### src/rtl/pipe_stall_ctrl_pkg.sv
// Shared types and constants for the pipeline stall/flush scheduler.
package pipe_stall_ctrl_pkg;

  typedef enum logic [1:0] {
    StRun     = 2'd0,
    StDivBusy = 2'd1,
    StDivHold = 2'd2
  } div_state_e;

  localparam int unsigned STG_F = 0;
  localparam int unsigned STG_D = 1;
  localparam int unsigned STG_E = 2;
  localparam int unsigned STG_M = 3;
  localparam int unsigned STG_W = 4;

  localparam int unsigned DIV_LAT_DEFAULT = 32;

endpackage

### src/rtl/pipe_stall_ctrl_div_seq.sv
// Divider sequencer: countdown plus start/cancel/valid generation and the busy/hold FSM.
module pipe_stall_ctrl_div_seq
  import pipe_stall_ctrl_pkg::*;
#(
  parameter int unsigned DIV_LAT = DIV_LAT_DEFAULT,
  parameter int unsigned CNT_W   = 6
) (
  input  logic clk,
  input  logic resetn,
  input  logic div_e_i,
  input  logic d_wait_i,
  input  logic exc_m_i,
  output logic div_start_o,
  output logic div_cancel_o,
  output logic div_valid_o,
  output logic div_stall_o
);

  div_state_e       state_q, state_d;
  logic [CNT_W-1:0] cnt_q, cnt_d;
  logic             cnt_zero;

  assign cnt_zero = (cnt_q == '0);

  always_comb begin
    state_d      = state_q;
    cnt_d        = cnt_q;
    div_start_o  = 1'b0;
    div_cancel_o = 1'b0;
    div_valid_o  = 1'b0;
    div_stall_o  = 1'b0;
    if (exc_m_i) begin
      div_cancel_o = (state_q != StRun);
      state_d      = StRun;
      cnt_d        = '0;
    end else begin
      unique case (state_q)
        StRun: begin
          // A frozen pipeline keeps the divide in E, so launch once the freeze lifts.
          if (div_e_i && !d_wait_i) begin
            div_start_o = 1'b1;
            div_stall_o = 1'b1;
            // The launch cycle is the first latency cycle; cnt==0 marks the result cycle.
            cnt_d       = CNT_W'(DIV_LAT - 2);
            state_d     = StDivBusy;
          end
        end
        StDivBusy: begin
          if (!cnt_zero) begin
            cnt_d       = cnt_q - CNT_W'(1);
            div_stall_o = 1'b1;
          end else begin
            div_valid_o = 1'b1;
            state_d     = d_wait_i ? StDivHold : StRun;
          end
        end
        StDivHold: begin
          div_valid_o = 1'b1;
          if (!d_wait_i) state_d = StRun;
        end
        default: state_d = StRun;
      endcase
    end
    if (!resetn) begin
      div_start_o  = 1'b0;
      div_cancel_o = 1'b0;
      div_valid_o  = 1'b0;
      div_stall_o  = 1'b0;
    end
  end

  always_ff @(posedge clk) begin
    if (!resetn) begin
      state_q <= StRun;
      cnt_q   <= '0;
    end else begin
      state_q <= state_d;
      cnt_q   <= cnt_d;
    end
  end

endmodule

### src/rtl/pipe_stall_ctrl.sv
// Pipeline stall/flush scheduler: priority merge of hazard, SRAM, divider and exception events.
// Optional STALL_PERF_CNT_EN adds the stall_cnt_o stall-cycle counter.
module pipe_stall_ctrl
  import pipe_stall_ctrl_pkg::*;
#(
  parameter int unsigned DIV_LAT = DIV_LAT_DEFAULT,
  parameter int unsigned CNT_W   = 6
) (
  input  logic        clk,
  input  logic        resetn,
  input  logic        hz_stall_i,
  input  logic        div_e_i,
  input  logic        i_wait_i,
  input  logic        d_wait_i,
  input  logic        exc_m_i,
  output logic [4:0]  stall_o,
  output logic [4:0]  flush_o,
  output logic        div_start_o,
  output logic        div_cancel_o,
  output logic        div_valid_o,
  output logic        redirect_o
`ifdef STALL_PERF_CNT_EN
  ,
  output logic [31:0] stall_cnt_o
`endif
);

  logic div_stall;

  pipe_stall_ctrl_div_seq #(
    .DIV_LAT(DIV_LAT),
    .CNT_W  (CNT_W)
  ) u_div_seq (
    .clk         (clk),
    .resetn      (resetn),
    .div_e_i     (div_e_i),
    .d_wait_i    (d_wait_i),
    .exc_m_i     (exc_m_i),
    .div_start_o (div_start_o),
    .div_cancel_o(div_cancel_o),
    .div_valid_o (div_valid_o),
    .div_stall_o (div_stall)
  );

  always_comb begin
    stall_o    = '0;
    flush_o    = '0;
    redirect_o = 1'b0;
    if (!resetn) begin
      stall_o = '0;
    end else if (exc_m_i) begin
      // W holds the older instruction and is allowed to retire.
      redirect_o     = 1'b1;
      flush_o[STG_D] = 1'b1;
      flush_o[STG_E] = 1'b1;
      flush_o[STG_M] = 1'b1;
    end else begin
      if (d_wait_i) begin
        stall_o[STG_M:STG_F] = 4'b1111;
        flush_o[STG_W]       = 1'b1;
      end
      if (div_stall) begin
        stall_o[STG_E:STG_F] = 3'b111;
        flush_o[STG_M]       = 1'b1;
      end
      if (i_wait_i) begin
        stall_o[STG_F] = 1'b1;
        flush_o[STG_D] = 1'b1;
      end
      if (hz_stall_i) begin
        stall_o[STG_D:STG_F] = 2'b11;
        flush_o[STG_E]       = 1'b1;
      end
      // A held stage must keep its contents, so it can never take a bubble.
      flush_o = flush_o & ~stall_o;
    end
  end

`ifdef STALL_PERF_CNT_EN
  logic [31:0] stall_cnt_q, stall_cnt_d;

  always_comb begin
    stall_cnt_d = stall_cnt_q;
    if (stall_o[STG_F]) stall_cnt_d = stall_cnt_q + 32'd1;
  end

  always_ff @(posedge clk) begin
    if (!resetn) stall_cnt_q <= '0;
    else         stall_cnt_q <= stall_cnt_d;
  end

  assign stall_cnt_o = stall_cnt_q;
`endif

endmodule

### config.mk
export PLATFORM = ihp-sg13g2
export DESIGN_NAME = pipe_stall_ctrl
export DESIGN_NICKNAME = d
export VERILOG_FILES = /design/src/rtl/pipe_stall_ctrl_pkg.sv /design/src/rtl/pipe_stall_ctrl_div_seq.sv /design/src/rtl/pipe_stall_ctrl.sv
export SDC_FILE = /design/constraint.sdc
export NUM_CORES = 1
export LEC_CHECK = 0
export BUFFER_PORTS_ARGS = -buffer_cell sg13g2_buf_2
export CAP_MARGIN = 10
export CORE_AREA = 20 20 83 86
export DETAILED_ROUTE_END_ITERATION = 12
export DIE_AREA = 0 0 103 106
export PLACE_DENSITY = 0.47
export SYNTH_ARGS = -nofsm -noshare
export SYNTH_HDL_FRONTEND = slang
export SYNTH_SLANG_ARGS = --single-unit
### constraint.sdc
create_clock -name clk -period 0.86 [get_ports clk]
set_input_delay 0.043 -clock clk [delete_from_list [all_inputs] [get_ports clk]]
set_output_delay 0.043 -clock clk [all_outputs]
set_load 0.005 [all_outputs]
---- Word level (Yosys, flattened, before mapping) ----
Index checks and enable logic that the tools add are counted.
word-level totals
  bits in registers ....................... 8
  bits in read-only memories .............. 0
  memories kept ........................... 0
  input bits .............................. 7
  output and inout bits ................... 14
  bits in latches ......................... 0
  RAM bits ................................ 0
  logic and storage cells ................. 73
operators by class
  divide/modulo/power cells ............... 0
  bitwise logic cells ..................... 3
  magnitude comparators ................... 0
  eq/ne operators ......................... 6
  multipliers ............................. 0
  add/subtract/negate cells ............... 1
  reductions and logical operators ........ 9
  mux-type cells .......................... 52
  shift-type cells ........................ 0
operators by type and width
  kind                                                                   count
  1-bit 2-to-1 mux                                                       29
  4-bit 2-to-1 mux                                                       5
  2-bit 2-to-1 mux                                                       7
  3-bit 2-to-1 mux                                                       4
  6-bit 2-to-1 mux                                                       2
  6-bit case mux with 2 select lines                                     1
  6-bit zero test                                                        1
  2-bit case mux with 3 select lines                                     1
  3-bit AND reduction                                                    2
  6-bit by 1-bit subtractor with 6-bit output, second input constant     1
  5-bit bitwise AND                                                      1
  5-bit 2-to-1 mux                                                       1
  4-bit NOT with 5-bit output                                            1
  2-bit by 1-bit != test with 1-bit output, second input constant        2
  2-bit != test, second input constant                                   2
  1-bit case mux with 2 select lines                                     2
  2-bit nonzero test                                                     2
  2-bit by 1-bit equality test with 1-bit output, second input constant  1
  2-bit equality test, second input constant                             1
  2-bit zero test                                                        1
  2-bit OR reduction                                                     1
  1-bit logical AND                                                      1
  1-bit zero test                                                        1
  1-bit NOT                                                              1

---- Longest topological paths before layout ----
Gate-level depths: netlist (run 1).
  word-level depth ........................ 17
  depth in mapped cells ................... 5

---- Modules after synthesis ----
From an unflattened synthesis (run 1), not the netlist that was laid out.
unflattened totals
  cells, all modules ...................... 77
  area total of the unflattened synthesis .. 1,039.7 um^2
modules (own cells, without submodules)
  module                   cells an instance  area an instance (um^2)  seq. area each (um^2)  times used
  pipe_stall_ctrl_div_seq  57                 863.7                    391.9                  1
  pipe_stall_ctrl          20                 176.0                    0.0                    1

---- Worst setup path after synthesis (run 1) ----
Ideal clock, no wire load.
  path type ............................... register -> register
  from .................................... reg u_div_seq.cnt_q[1]
  to ...................................... reg u_div_seq.cnt_q[3]
  setup time .............................. 133 ps
  arrival ................................. 675 ps
  setup slack ............................. 52 ps
  stages on the path, launching flop included .. 5
  path buffers ............................ 0
  data required time ...................... 727 ps
  path through ............................ dfrbpq_1 > nor3_2 > and2_1 > a21o_1 > a221oi_1
on the way
  word-level cells in the longest chain between the ends .. 3
  elaborated cells between the ends (all ways) .. 6
  those cells by class .................... add/sub (1); eq/ne (1); mux (2); reduce/logical (2)
RTL lines
  what                                                                            line                                                          text
  start: declaration                                                              pipe_stall_ctrl_div_seq.sv:20                                 logic [CNT_W-1:0] cnt_q, cnt_d;
  start signal: assignment                                                        pipe_stall_ctrl_div_seq.sv:78                                 cnt_q <= cnt_d;
  6-bit by 1-bit subtractor with 6-bit output or 6-bit zero test (tied branches)  pipe_stall_ctrl_div_seq.sv:50, pipe_stall_ctrl_div_seq.sv:23
  6-bit 2-to-1 mux or 2-bit != test (tied branches)                               --
  6-bit case mux with 2 select lines or 3-bit AND reduction (tied branches)       --
Several ways; a longest one is shown, not always the timed one. The select of a mux whose other input is x is not followed.
A chain may end at the register's enable or synchronous reset.

---- Final worst setup path (run 1) ----
  from .................................... reg u_div_seq.cnt_q[2]
  to ...................................... out stall_o[1]
on the way
  word-level cells in the longest chain between the ends .. 13
RTL lines
  what                                line                           text
  6-bit zero test                     pipe_stall_ctrl_div_seq.sv:23  assign cnt_zero = (cnt_q == '0);
  1-bit 2-to-1 mux                    pipe_stall_ctrl_div_seq.sv:49  if (!cnt_zero) begin
  1-bit case mux with 2 select lines  pipe_stall_ctrl_div_seq.sv:37  unique case (state_q)
  1-bit 2-to-1 mux                    pipe_stall_ctrl_div_seq.sv:32  if (exc_m_i) begin
  1-bit 2-to-1 mux                    pipe_stall_ctrl_div_seq.sv:64  if (!resetn) begin
  3-bit 2-to-1 mux                    pipe_stall_ctrl.sv:62          if (div_stall) begin
  3-bit 2-to-1 mux                    pipe_stall_ctrl.sv:51          end else if (exc_m_i) begin
  3-bit 2-to-1 mux                    pipe_stall_ctrl.sv:49          if (!resetn) begin
  2-bit 2-to-1 mux                    pipe_stall_ctrl.sv:70          if (hz_stall_i) begin
  2-bit 2-to-1 mux                    pipe_stall_ctrl.sv:51
  2-bit 2-to-1 mux                    pipe_stall_ctrl.sv:49
  4-bit 2-to-1 mux                    pipe_stall_ctrl.sv:51
  4-bit 2-to-1 mux                    pipe_stall_ctrl.sv:49
  end: declaration                    pipe_stall_ctrl.sv:16          output logic [4:0] stall_o,
No other way between the ends. The select of a mux whose other input is x is not followed.

==> results of run 1 <==
timing repair:
action | 4_1_cts | 5_1_grt
setup buffers | 7 | 6
gates cloned | 0 | 0
setup endpoints to repair | 10 | 16
pin swaps | 7 | 10
resized for setup | 14 | 7
where the power goes:
part / total [mW] / internal (mW) / switching (mW)
Sequential: 0.521 / 0.516 / 0.00476
Clock: 0.149 / 0.0689 / 0.0799
Combinational: 0.147 / 0.0694 / 0.0781
Total: 0.817 / 0.654 / 0.163
state kept, by name, summed over array words and instances (netlist names):
register / flops
u_div_seq.state_q: 2
u_div_seq.cnt_q: 6
per-layer routing:
metal | GRT usage | share of wire
Metal2 | 0.0828 | 0.51
Metal3 | 0.0543 | 0.45
Metal4 | 0 | 0.041
Metal5 | 0 | 0
final cells by class:
type	instances	area [µm²]	share of cell area
Inverter	5	27.2	0.0183
Sequential cell	8	403	0.271
Clock buffer	3	27.2	0.0183
Timing Repair Buffer	46	377	0.254
Tie cell	10	72.6	0.0488
Multi-Input combinational cell	56	581	0.390
cell families after synthesis:
logic type	count (synthesis)	share of synthesized area
buffers and inverters	10	0.0793
and+or+nand+nor	35	0.305
DFF	8	0.389
AOI/OAI and AO/OA	21	0.213
other	2	0.0144
synthesized netlist by cell type (3+ instances only):
master / n / area share
a21oi_1: 10 / 0.090
nor2_1: 10 / 0.072
dfrbpq_1: 8 / 0.39
o21ai_1: 6 / 0.054
inv_1: 5 / 0.027
nand2_1: 5 / 0.036
buf_1: 4 / 0.029
nor2b_1: 4 / 0.036
nor3_1: 4 / 0.036
a221oi_1: 3 / 0.043
nand2b_1: 3 / 0.027
cells in the final DEF (no fill, tap or decap), types with 4 or more instances in the layout:
cell type,synthesis,layout
nor2b_1,4,4
nor2_1,10,7
dfrbpq_2,0,6
a21oi_1,10,7
buf_1,4,25
nand2_1,5,5
inv_1,5,5
buf_2,0,23
tiehi,1,8
o21ai_1,6,6
worst min-delay path by stage:
stage                                                  to  slack (ps)     start
after floorplan                                flush_o[4]         160  d_wait_i
after global placement    u_div_seq.cnt_q[3]$_SDFFE_PP0P_         300    resetn
after detailed placement  u_div_seq.cnt_q[3]$_SDFFE_PP0P_         300    resetn
after CTS                 u_div_seq.cnt_q[3]$_SDFFE_PP0P_         140    resetn
after global routing      u_div_seq.cnt_q[3]$_SDFFE_PP0P_         150    resetn
final                     u_div_seq.cnt_q[3]$_SDFFE_PP0P_         130    resetn
metrics by stage:
step | area (µm²) | power [mW] | cells | utilization | worst slack, ps
6_report | 1490 | 0.817 | 128 | 0.394 | -85.9
5_1_grt | 1490 | 0.855 | 128 | 0.394 | -169
4_1_cts | 1430 | 0.819 | 124 | 0.378 | -90.3
3_5_place_dp | 1310 | 0.651 | 115 | 0.346 | -9.62
3_3_place_gp | 1310 | 0.652 | 115 | 0.346 | -37.9
2_1_floorplan | 1070 | 0.596 | 84 | - | 52.5
critical path: cells and delay by family (launching register included):
kind            cells  cell delay, ps
compound gates      2             210
buf+inv             1              90
flops               1             200
simple gates        2             250
==> summary.txt, run 1 <==
CTS
  – Clock root buffer: buf_2
  – CTS tree: done
  – Max H-tree Level: 1
  – Clock Path Buffers: 2
  – Clock sink count: 8
  – CTS Buf Count: 3
  – Clock Latency Late Sink: 150 ps
  – Hold-fix buffers, CTS: 0
  – Clock transition at the registers of the reported paths: roughly 50 ps

Setup path
  – CP Class: reg -> out
  – Crit start category: flip-flop
  – Worst setup path startpoint: u_div_seq.cnt_q[2]$_SDFFE_PP0P_
  – RR Startpoint: u_div_seq.cnt_q[2]$_SDFFE_PP0P_
  – WP data arrival: 900 ps
  – Critical path's largest stage delay: 200 ps
  – Worst Setup EP: stall_o[1]
  – Critical-path cell list: nor3_2 > and2_2 > a21o_1 > a21oi_1 > buf_2
  – Critical Path Sink Type: primary output
  – CP Max Fanout: 4
  – Setup slack, reg-to-reg: -40 ps
  – CP required: 820 ps
  – FF-to-FF End: u_div_seq.cnt_q[4]$_SDFFE_PP0P_
  – Crit-path slowest cell: dfrbpq_2
  – Reg2reg path depth: 5

Run status
  – Failing checks: setup timing
  – Status: finished with violations

Die
  – TAP cells: 0
  – Die H: ~110 µm
  – Core area: 3770 µm²
  – Die width: 103 µm
  – IO Pins: 21
  – Die ar.: 10,900 µm²
  – Site Rows: 16
  – Initial core utilization: 0.267

Detailed routing
  – Routed Metal4 length: about 100 µm
  – WL/cell: roughly 20 µm
  – Residual DRC count: 0
  – Antenna-violating nets left: 0
  – Metal2 WL: 1.27 mm
  – DR vias/cell: 4.99
  – Metal3 WL: 1.14 mm
  – 1st-pass router iterations: 4
  – Iteration-0 DRC Markers: 39
  – Total Wirelength: 2.51 mm
  – DR vias: between 600 and 700

STA
  – Final TNS setup: -621 ps
  – Final worst slack: -85.9 ps
  – Rel. slew slack: 0.937
  – Max Fclk: 1060 MHz
  – Final min period: 946 ps
  – RSZ-0062 raised after global routing: yes
  – Setup skew after layout: 0.653 ps
  – Fin. Hold Viols: 0
  – Final Max Slew Viols: 0
  – Setup violations, final: 11
  – Fin Hold WS: 128 ps
  – Worst-Margin Slew: 159 ps
  – Max-fanout violation count: 0
  – Period utilization: 1.10

GRT
  – GRT Residual Overflow: 0
  – First-pass GRT wire length: 3.84 mm
  – Largest net degree at the start of global routing: 6
  – Initial antenna violation count: 0
  – Vias in the first global route: 645
  – Total GRT Usage: 0.0332

Finish
  – Nets: 137
  – FILL cells: 261
  – Ant diodes: 0
  – Area Growth Syn to Fin: 47.7%
  – Share of layout cells above drive strength 1: 0.336

Logic synthesis
  – Warnings, synthesis: 1
  – Seq cells post-synth: 8
  – Main synth FF type: dfrbpq_1
  – Post-Syn Area per Cell: 13.2 µm²
  – Sequential fraction of the synthesis area: 0.389
  – Gate Count Post-Synth: 76
  – Count of different cell masters after synthesis: 22
  – Post-Synthesis Cell Area: 1010 µm²

Run
  – Max-cap viol count: 0

Hold path
  – Min-Delay Path Depth: 3
  – Hold Crit Class: in -> reg

Power
  – Max rail drop VDD: about 3.1 mV
  – Pleak: 146 nW
  – Power Density: about 550 nW/µm²

Placed design
  – PortBufs: 18
  – DP HPWL: 1.92 mm
  – Placer Congestion: 0.577
(Power assumes the default switching activity.)
==> run 2, diff against run 1 <==
--- a/config.mk
+++ b/config.mk
@@ -7,9 +7,9 @@
 export LEC_CHECK = 0
 export BUFFER_PORTS_ARGS = -buffer_cell sg13g2_buf_2
 export CAP_MARGIN = 10
-export CORE_AREA = 20 20 83 86
+export CORE_AREA = 18 18 81 84
 export DETAILED_ROUTE_END_ITERATION = 12
-export DIE_AREA = 0 0 103 106
+export DIE_AREA = 0 0 99 102
 export PLACE_DENSITY = 0.47
 export SYNTH_ARGS = -nofsm -noshare
 export SYNTH_HDL_FRONTEND = slang
==> run 2 against run 1 <==
The flow still finishes with violations (setup timing). Utilization decreased by 1.1 points. Fmax decreased by 2.9%. Worst hold slack improved by 62 ps. Final cell count increased by 0.78%. First-iteration DRC count decreased by 2.6%. Critical endpoint is now u_div_seq.cnt_q[3]$_SDFFE_PP0P_. Largest power group unchanged. Largest cell class unchanged. Flip-flop and latch count unchanged. Final area increased by 3.2%. Routed wire length increased by 1.3%. Combinational power increased by 7%. Global-route usage increased by 0.47 points. Critical path type is now reg -> reg.
==> summary.txt, run 2 (synthesized netlist as in run 1, its figures left out) <==
STA
  – Final min period: 975 ps (+28.6 ps)
  – Setup violations, final: 13 (+2)
  – Fin Hold WS: 190 ps (+61.9 ps)
  – Max-fanout violation count: 0 (unchanged)
  – Rel. slew slack: 0.935 (-0.00145)
  – Final Max Slew Viols: 0 (unchanged)
  – Fin. Hold Viols: 0 (unchanged)
  – Period utilization: 1.13 (+0.0333)
  – RSZ-0062 raised after global routing: yes
  – Final TNS setup: -833 ps (-213 ps)
  – Final worst slack: -115 ps (-28.6 ps)
  – Max Fclk: 1030 MHz (-2.9%)
  – Setup skew after layout: 0.852 ps (+0.200 ps)
  – Worst-Margin Slew: 163 ps (+3.63 ps)

Detailed routing
  – WL/cell: 19.7 µm (+0.49%)
  – DR vias: 631 (-1.3%)
  – Total Wirelength: 2.55 mm (+1.3%)
  – Iteration-0 DRC Markers: 38 (-2.6%)
  – 1st-pass router iterations: 4 (unchanged)
  – Residual DRC count: 0 (unchanged)
  – Antenna-violating nets left: 0 (unchanged)
  – DR vias/cell: 4.89 (-2.0%)

Finish
  – Nets: 138 (+0.73%)
  – Largest registers: u_div_seq.cnt_q: 6 flops, u_div_seq.state_q: 2 flops
  – Largest register FFs: 6 (unchanged)
  – Final std cells w/o fill: 129 (+0.78%)
  – Top reg by flops: u_div_seq.cnt_q
  – Ant diodes: 0 (unchanged)
  – Share of layout cells above drive strength 1: 0.411 (+0.0749)
  – Commonest cells after routing, fill and taps aside: buf_2, buf_1, tiehi, o21ai_1
  – FILL cells: 274 (+5.0%)
  – Most common cell after layout, fill and taps aside: buf_2
  – Final instance area: 1530 µm² (+3.2%)
  – Area Growth Syn to Fin: 52.4%

Setup path
  – CP Max Fanout: 4 (unchanged)
  – CP Class: reg -> reg
  – WP data arrival: 990 ps (+90 ps)
  – Crit start category: flip-flop
  – Critical Path Sink Type: flip-flop
  – CP required: 870 ps (+50 ps)

GRT
  – Initial antenna violation count: 0 (unchanged)
  – GRT Residual Overflow: 0 (unchanged)
  – First-pass GRT wire length: 4.17 mm (+8.6%)
  – Total GRT Usage: 0.0380 (+0.00473)
  – Vias in the first global route: 663 (+2.8%)
  – Largest net degree at the start of global routing: 7 (+1)

CTS
  – Max H-tree Level: 1 (unchanged)
  – Clock sink count: 8 (unchanged)
  – Hold-fix buffers, CTS: 0 (unchanged)
  – Clock Latency Late Sink: 150 ps (about the same)
  – CTS Buf Count: 3 (unchanged)
  – Clock root buffer: buf_2
  – CTS tree: done
  – Clock transition at the registers of the reported paths: 50 ps (about the same)
  – Clock Path Buffers: 2 (unchanged)

Die
  – IO Pins: 21 (unchanged)
  – TAP cells: 0 (unchanged)
  – Site Rows: 17 (+1)
  – Die H: 102 µm (-3.8%)
  – Initial core utilization: 0.251 (-0.0157)
  – Die width: 99 µm (-3.9%)
  – Die ar.: 10,100 µm² (-7.5%)
  – Core area: 4010 µm² (+6.2%)

Hold path
  – Hold Crit Class: in -> reg

Power
  – Clock share of power: 0.178 (-0.004)
  – Pleak: 159 nW (+9.4%)
  – Power Density: 538 nW/µm² (-2.1%)
  – Pint: 0.662 mW (+1.2%)
  – Max rail drop VDD: 1.82 mV (-42%)
  – Total Power: 0.826 mW (+1.0%)
  – Logic gate share of total power: 0.191 (+0.011)
  – Sw Ratio: 0.198 (-0.00136)
  – Net switching power: 0.163 mW (+0.35%)
  – Sequential power share: 0.631 (-0.006)

Run status
  – Failing checks: setup timing
  – Status: finished with violations

Placed design
  – DP Cell Count: 115 (unchanged)
  – Cell Area, Placed: 1310 µm² (+0.14%)
  – Placer Congestion: 0.549 (-4.9%)
  – DP HPWL: 2.01 mm (+4.4%)
  – PortBufs: 18 (unchanged)

Run
  – Max-cap viol count: 0 (unchanged)
[run 2: cell count changes in the layout (fill, tap and decap cells not counted), sizes merged]
| cell | before | now |
|---|---|---|
| buf | 49 | 50 |
[run 2: layout make-up]
type	count	area (µm²)	share of cell area
Multi-Input combinational cell	56	597	0.389
Timing Repair Buffer	47	410	0.267
Sequential cell	8	401	0.261
Tie cell	10	72.6	0.0473
Clock buffer	3	27.2	0.0177
Inverter	5	27.2	0.0177
[run 2: final timing paths]
| path | from | end | slack [ps] | depth (start not counted) |
|---|---|---|---|---|
| max | u_div_seq.cnt_q[2]$_SDFFE_PP0P_ | u_div_seq.cnt_q[3]$_SDFFE_PP0P_ | -110 | 7 |
| min reg2reg | u_div_seq.cnt_q[0]$_SDFFE_PP0P_ | u_div_seq.cnt_q[0]$_SDFFE_PP0P_ | 330 | 2 |
| min | resetn | u_div_seq.state_q[1]$_SDFFE_PP0P_ | 190 | 4 |
| max reg2reg | u_div_seq.cnt_q[2]$_SDFFE_PP0P_ | u_div_seq.cnt_q[3]$_SDFFE_PP0P_ | -110 | 7 |
[run 2: critical path: stages, from the launching register on]
cell,delay (ps)
dfrbpq_2,190
buf_1,70
nor3_2,40
and2_2,100
a21o_2,170
buf_2,90
buf_1,60
a221oi_1,130
[run 2: per-layer routing]
layer   share of wire  vias up  global-route usage  routed length [µm]
Metal2           0.55      261              0.0945                1400
Metal5         0.0031        -                   0                   8
Metal3           0.43        8              0.0606                1110
Metal4          0.012        2                   0                  31
Metal1              -      360                   -                   -
[run 2: through the flow]
stage,setup WS [ps],utilization
2_1_floorplan,52.5,-
3_3_place_gp,-39.3,0.326
3_5_place_dp,-18.7,0.326
4_1_cts,-126,0.363
5_1_grt,-197,0.383
6_report,-115,0.383
[run 2: timing repair]
item / 4_1_cts / 5_1_grt
gates cloned: 0 / 0
pin swaps: 8 / 9
setup buffers: 7 / 8
endpoints found under the hold margin: 0 / 0
gates resized for setup: 16 / 14
endpoints found under the setup margin: 11 / 15
[run 2: power groups by stage]
stage          combinational, mW  sequential [mW]  clock (mW)
6_report                   0.158            0.521       0.147
5_1_grt                    0.177            0.520       0.179
4_1_cts                    0.147            0.520       0.161
3_5_place_dp               0.128            0.525           0
3_3_place_gp               0.126            0.525           0
2_1_floorplan             0.0709            0.525           0
==> run 3, diff against run 2 <==
--- a/config.mk
+++ b/config.mk
@@ -6,11 +6,12 @@
 export NUM_CORES = 1
 export LEC_CHECK = 0
 export BUFFER_PORTS_ARGS = -buffer_cell sg13g2_buf_2
-export CAP_MARGIN = 10
 export CORE_AREA = 18 18 81 84
 export DETAILED_ROUTE_END_ITERATION = 12
 export DIE_AREA = 0 0 99 102
 export PLACE_DENSITY = 0.47
+export RECOVER_POWER = 25
+export SETUP_SLACK_MARGIN = 0.4
 export SYNTH_ARGS = -nofsm -noshare
 export SYNTH_HDL_FRONTEND = slang
 export SYNTH_SLANG_ARGS = --single-unit
==> run 3 against run 2 <==
The flow still finishes with violations (setup timing). Via count rose by 15%. Highest routed layer is now Metal4. Non-clock buffer count rose by 14. Sequential share of layout area is 2.6 points lower. Critical path type is now reg -> out. Setup slack gained 29 ps. Final area increased by 12%. Routed wire length grew 11%. Final cell count grew 12%. Sequential power barely moved. Clock-buffer cell count up 1. Worst hold slack better by 37 ps. Largest cell class unchanged. First-iteration DRC count grew 39%. Clock power is 15% higher.
==> summary.txt, run 3 (synthesized netlist as in run 1, its figures left out) <==
STA
  – Final worst slack: -85.3 ps (+29.2 ps)
  – Fin Hold WS: 227 ps (+37.4 ps)
  – Final TNS setup: -707 ps (+126 ps)
  – Setup violations, final: 14 (+1)
  – Rel. slew slack: 0.937 (+0.00150)
  – Setup skew after layout: 1.53 ps (+0.678 ps)
  – Fin. Hold Viols: 0 (unchanged)
  – Period utilization: 1.10 (-0.0339)
  – RSZ-0062 raised after global routing: yes
  – Max Fclk: 1060 MHz (+3.1%)
  – Final Max Slew Viols: 0 (unchanged)
  – Max-fanout violation count: 0 (unchanged)
  – Worst-Margin Slew: 159 ps (-3.76 ps)
  – Final min period: 945 ps (-29.2 ps)

CTS
  – Clock sink count: 8 (unchanged)
  – Clock Path Buffers: 2 (unchanged)
  – Max H-tree Level: 1 (unchanged)
  – Clock Latency Late Sink: 150 ps (about the same)
  – Clock transition at the registers of the reported paths: 50 ps (about the same)
  – Clock root buffer: buf_2
  – CTS Buf Count: 3 (unchanged)
  – CTS tree: done

GRT
  – GRT Residual Overflow: 0 (unchanged)
  – Initial antenna violation count: 0 (unchanged)
  – Grt Metal3 use: 0.0613 (+0.000743)
  – Metal2 usage: 0.0959 (+0.00141)
  – First-pass GRT wire length: 4.29 mm (+3.0%)
  – Largest net degree at the start of global routing: 7 (unchanged)
  – Total GRT Usage: 0.0389 (+0.000939)
  – Vias in the first global route: 719 (+8.4%)
  – Metal4 Resource Use GR: 0.00188 (+0.00188)
  – GR peak layer: Metal2

Finish
  – Nets: 152 (+10%)
  – Multi-input gate area: 622 µm² (+4.3%)
  – FILL cells: 276 (+0.73%)
  – Largest registers: u_div_seq.cnt_q: 6 flops, u_div_seq.state_q: 2 flops
  – Commonest cells after routing, fill and taps aside: buf_1, buf_2, tiehi, dfrbpq_2
  – Top reg by flops: u_div_seq.cnt_q
  – Most common cell after layout, fill and taps aside: buf_1
  – Share of layout cells above drive strength 1: 0.444 (+0.0336)
  – Largest register FFs: 6 (unchanged)
  – Area Growth Syn to Fin: 71.2%
  – Ant diodes: 0 (unchanged)
  – Register Area: 405 µm² (+0.91%)

Setup path
  – Crit start category: flip-flop
  – RR Startpoint: u_div_seq.state_q[1]$_SDFFE_PP0P_
  – CP Max Fanout: 4 (unchanged)
  – CP required: 820 ps (-50 ps)
  – WP data arrival: 900 ps (-90 ps)
  – Reg2reg path depth: 6 (-1)
  – CP Class: reg -> out
  – Critical Path Sink Type: primary output
  – Worst setup path startpoint: u_div_seq.cnt_q[0]$_SDFFE_PP0P_

Die
  – Die H: 102 µm (unchanged)
  – Site Rows: 17 (unchanged)
  – Die ar.: 10,100 µm² (unchanged)
  – Die width: 99 µm (unchanged)
  – Core area: 4010 µm² (unchanged)
  – Initial core utilization: 0.251 (unchanged)
  – IO Pins: 21 (unchanged)
  – TAP cells: 0 (unchanged)

Detailed routing
  – Iteration-0 DRC Markers: 53 (+39%)
  – Residual DRC count: 0 (unchanged)
  – 1st-pass router iterations: 4 (unchanged)
  – DR vias: 724 (+15%)
  – Antenna-violating nets left: 0 (unchanged)
  – Total Wirelength: 2.82 mm (+11%)
  – DR vias/cell: 5.03 (+2.8%)
  – WL/cell: 19.6 µm (-0.74%)

Placed design
  – Placer Congestion: 0.534 (-2.6%)
  – DP HPWL: 1.91 mm (-5.2%)
  – Pre-CTS setup slack: 11.8 ps (+30.5 ps)
  – PortBufs: 18 (unchanged)

Power
  – Pleak: 149 nW (-6.7%)
  – Total Power: 0.871 mW (+5.5%)
  – Max rail drop VDD: 3.87 mV (+110%)
  – Power Density: 505 nW/µm² (-6.1%)

Run
  – Max-cap viol count: 0 (unchanged)

Hold path
  – Min-Delay Path Depth: 5 (+1)
  – Hold Crit Class: in -> reg
  – Hold Crit Start: resetn

Run status
  – Failing checks: setup timing
  – Status: finished with violations
-- run 3: metal layers --
layer | part of all wire | routed length, µm
Metal5 | 0 | 0
Metal4 | 0.043 | 121
Metal3 | 0.43 | 1220
Metal2 | 0.53 | 1480
-- run 3: worst paths after layout --
check / slack [ps] / endpoint
max: -90 / flush_o[2]
min: 230 / u_div_seq.state_q[1]$_SDFFE_PP0P_
max reg2reg: -50 / u_div_seq.cnt_q[3]$_SDFFE_PP0P_
min reg2reg: 390 / u_div_seq.cnt_q[1]$_SDFFE_PP0P_
-- run 3: area by class of cell --
cell class              instances  share of cell area
multi-input cells              56               0.361
tie cells                      10              0.0421
repair buffers                 61               0.323
flip-flops and latches          8               0.235
clock buffers                   4              0.0200
inverters                       5              0.0189
-- run 3: stage by stage --
step,utilization,instance area [µm²],std cells
global route,0.430,1720,144
global placement,0.323,1290,109
CTS,0.387,1550,132
floorplan,-,1090,84
finish,0.430,1720,144
detailed placement,0.323,1290,109
-- run 3: worst max-delay path, cell delays in order (launching register included) --
cell,delay [ps]
dfrbpq_2,200
nor3_2,110
and2_2,150
a21oi_2,80
o21ai_1,110
buf_2,100
-- run 3: report_power, final --
group / internal, mW / switching, mW
Sequential: 0.515 / 0.00471
Combinational: 0.0917 / 0.0906
Clock: 0.0821 / 0.0864
Total: 0.689 / 0.182
-- run 3: timing repair --
action,CTS,global route
endpoints found under the setup margin,19,19
pin swaps,14,13
setup buffers,19,12
hold buffers,0,0
hold endpoints to repair,0,0
gates resized for setup,19,19
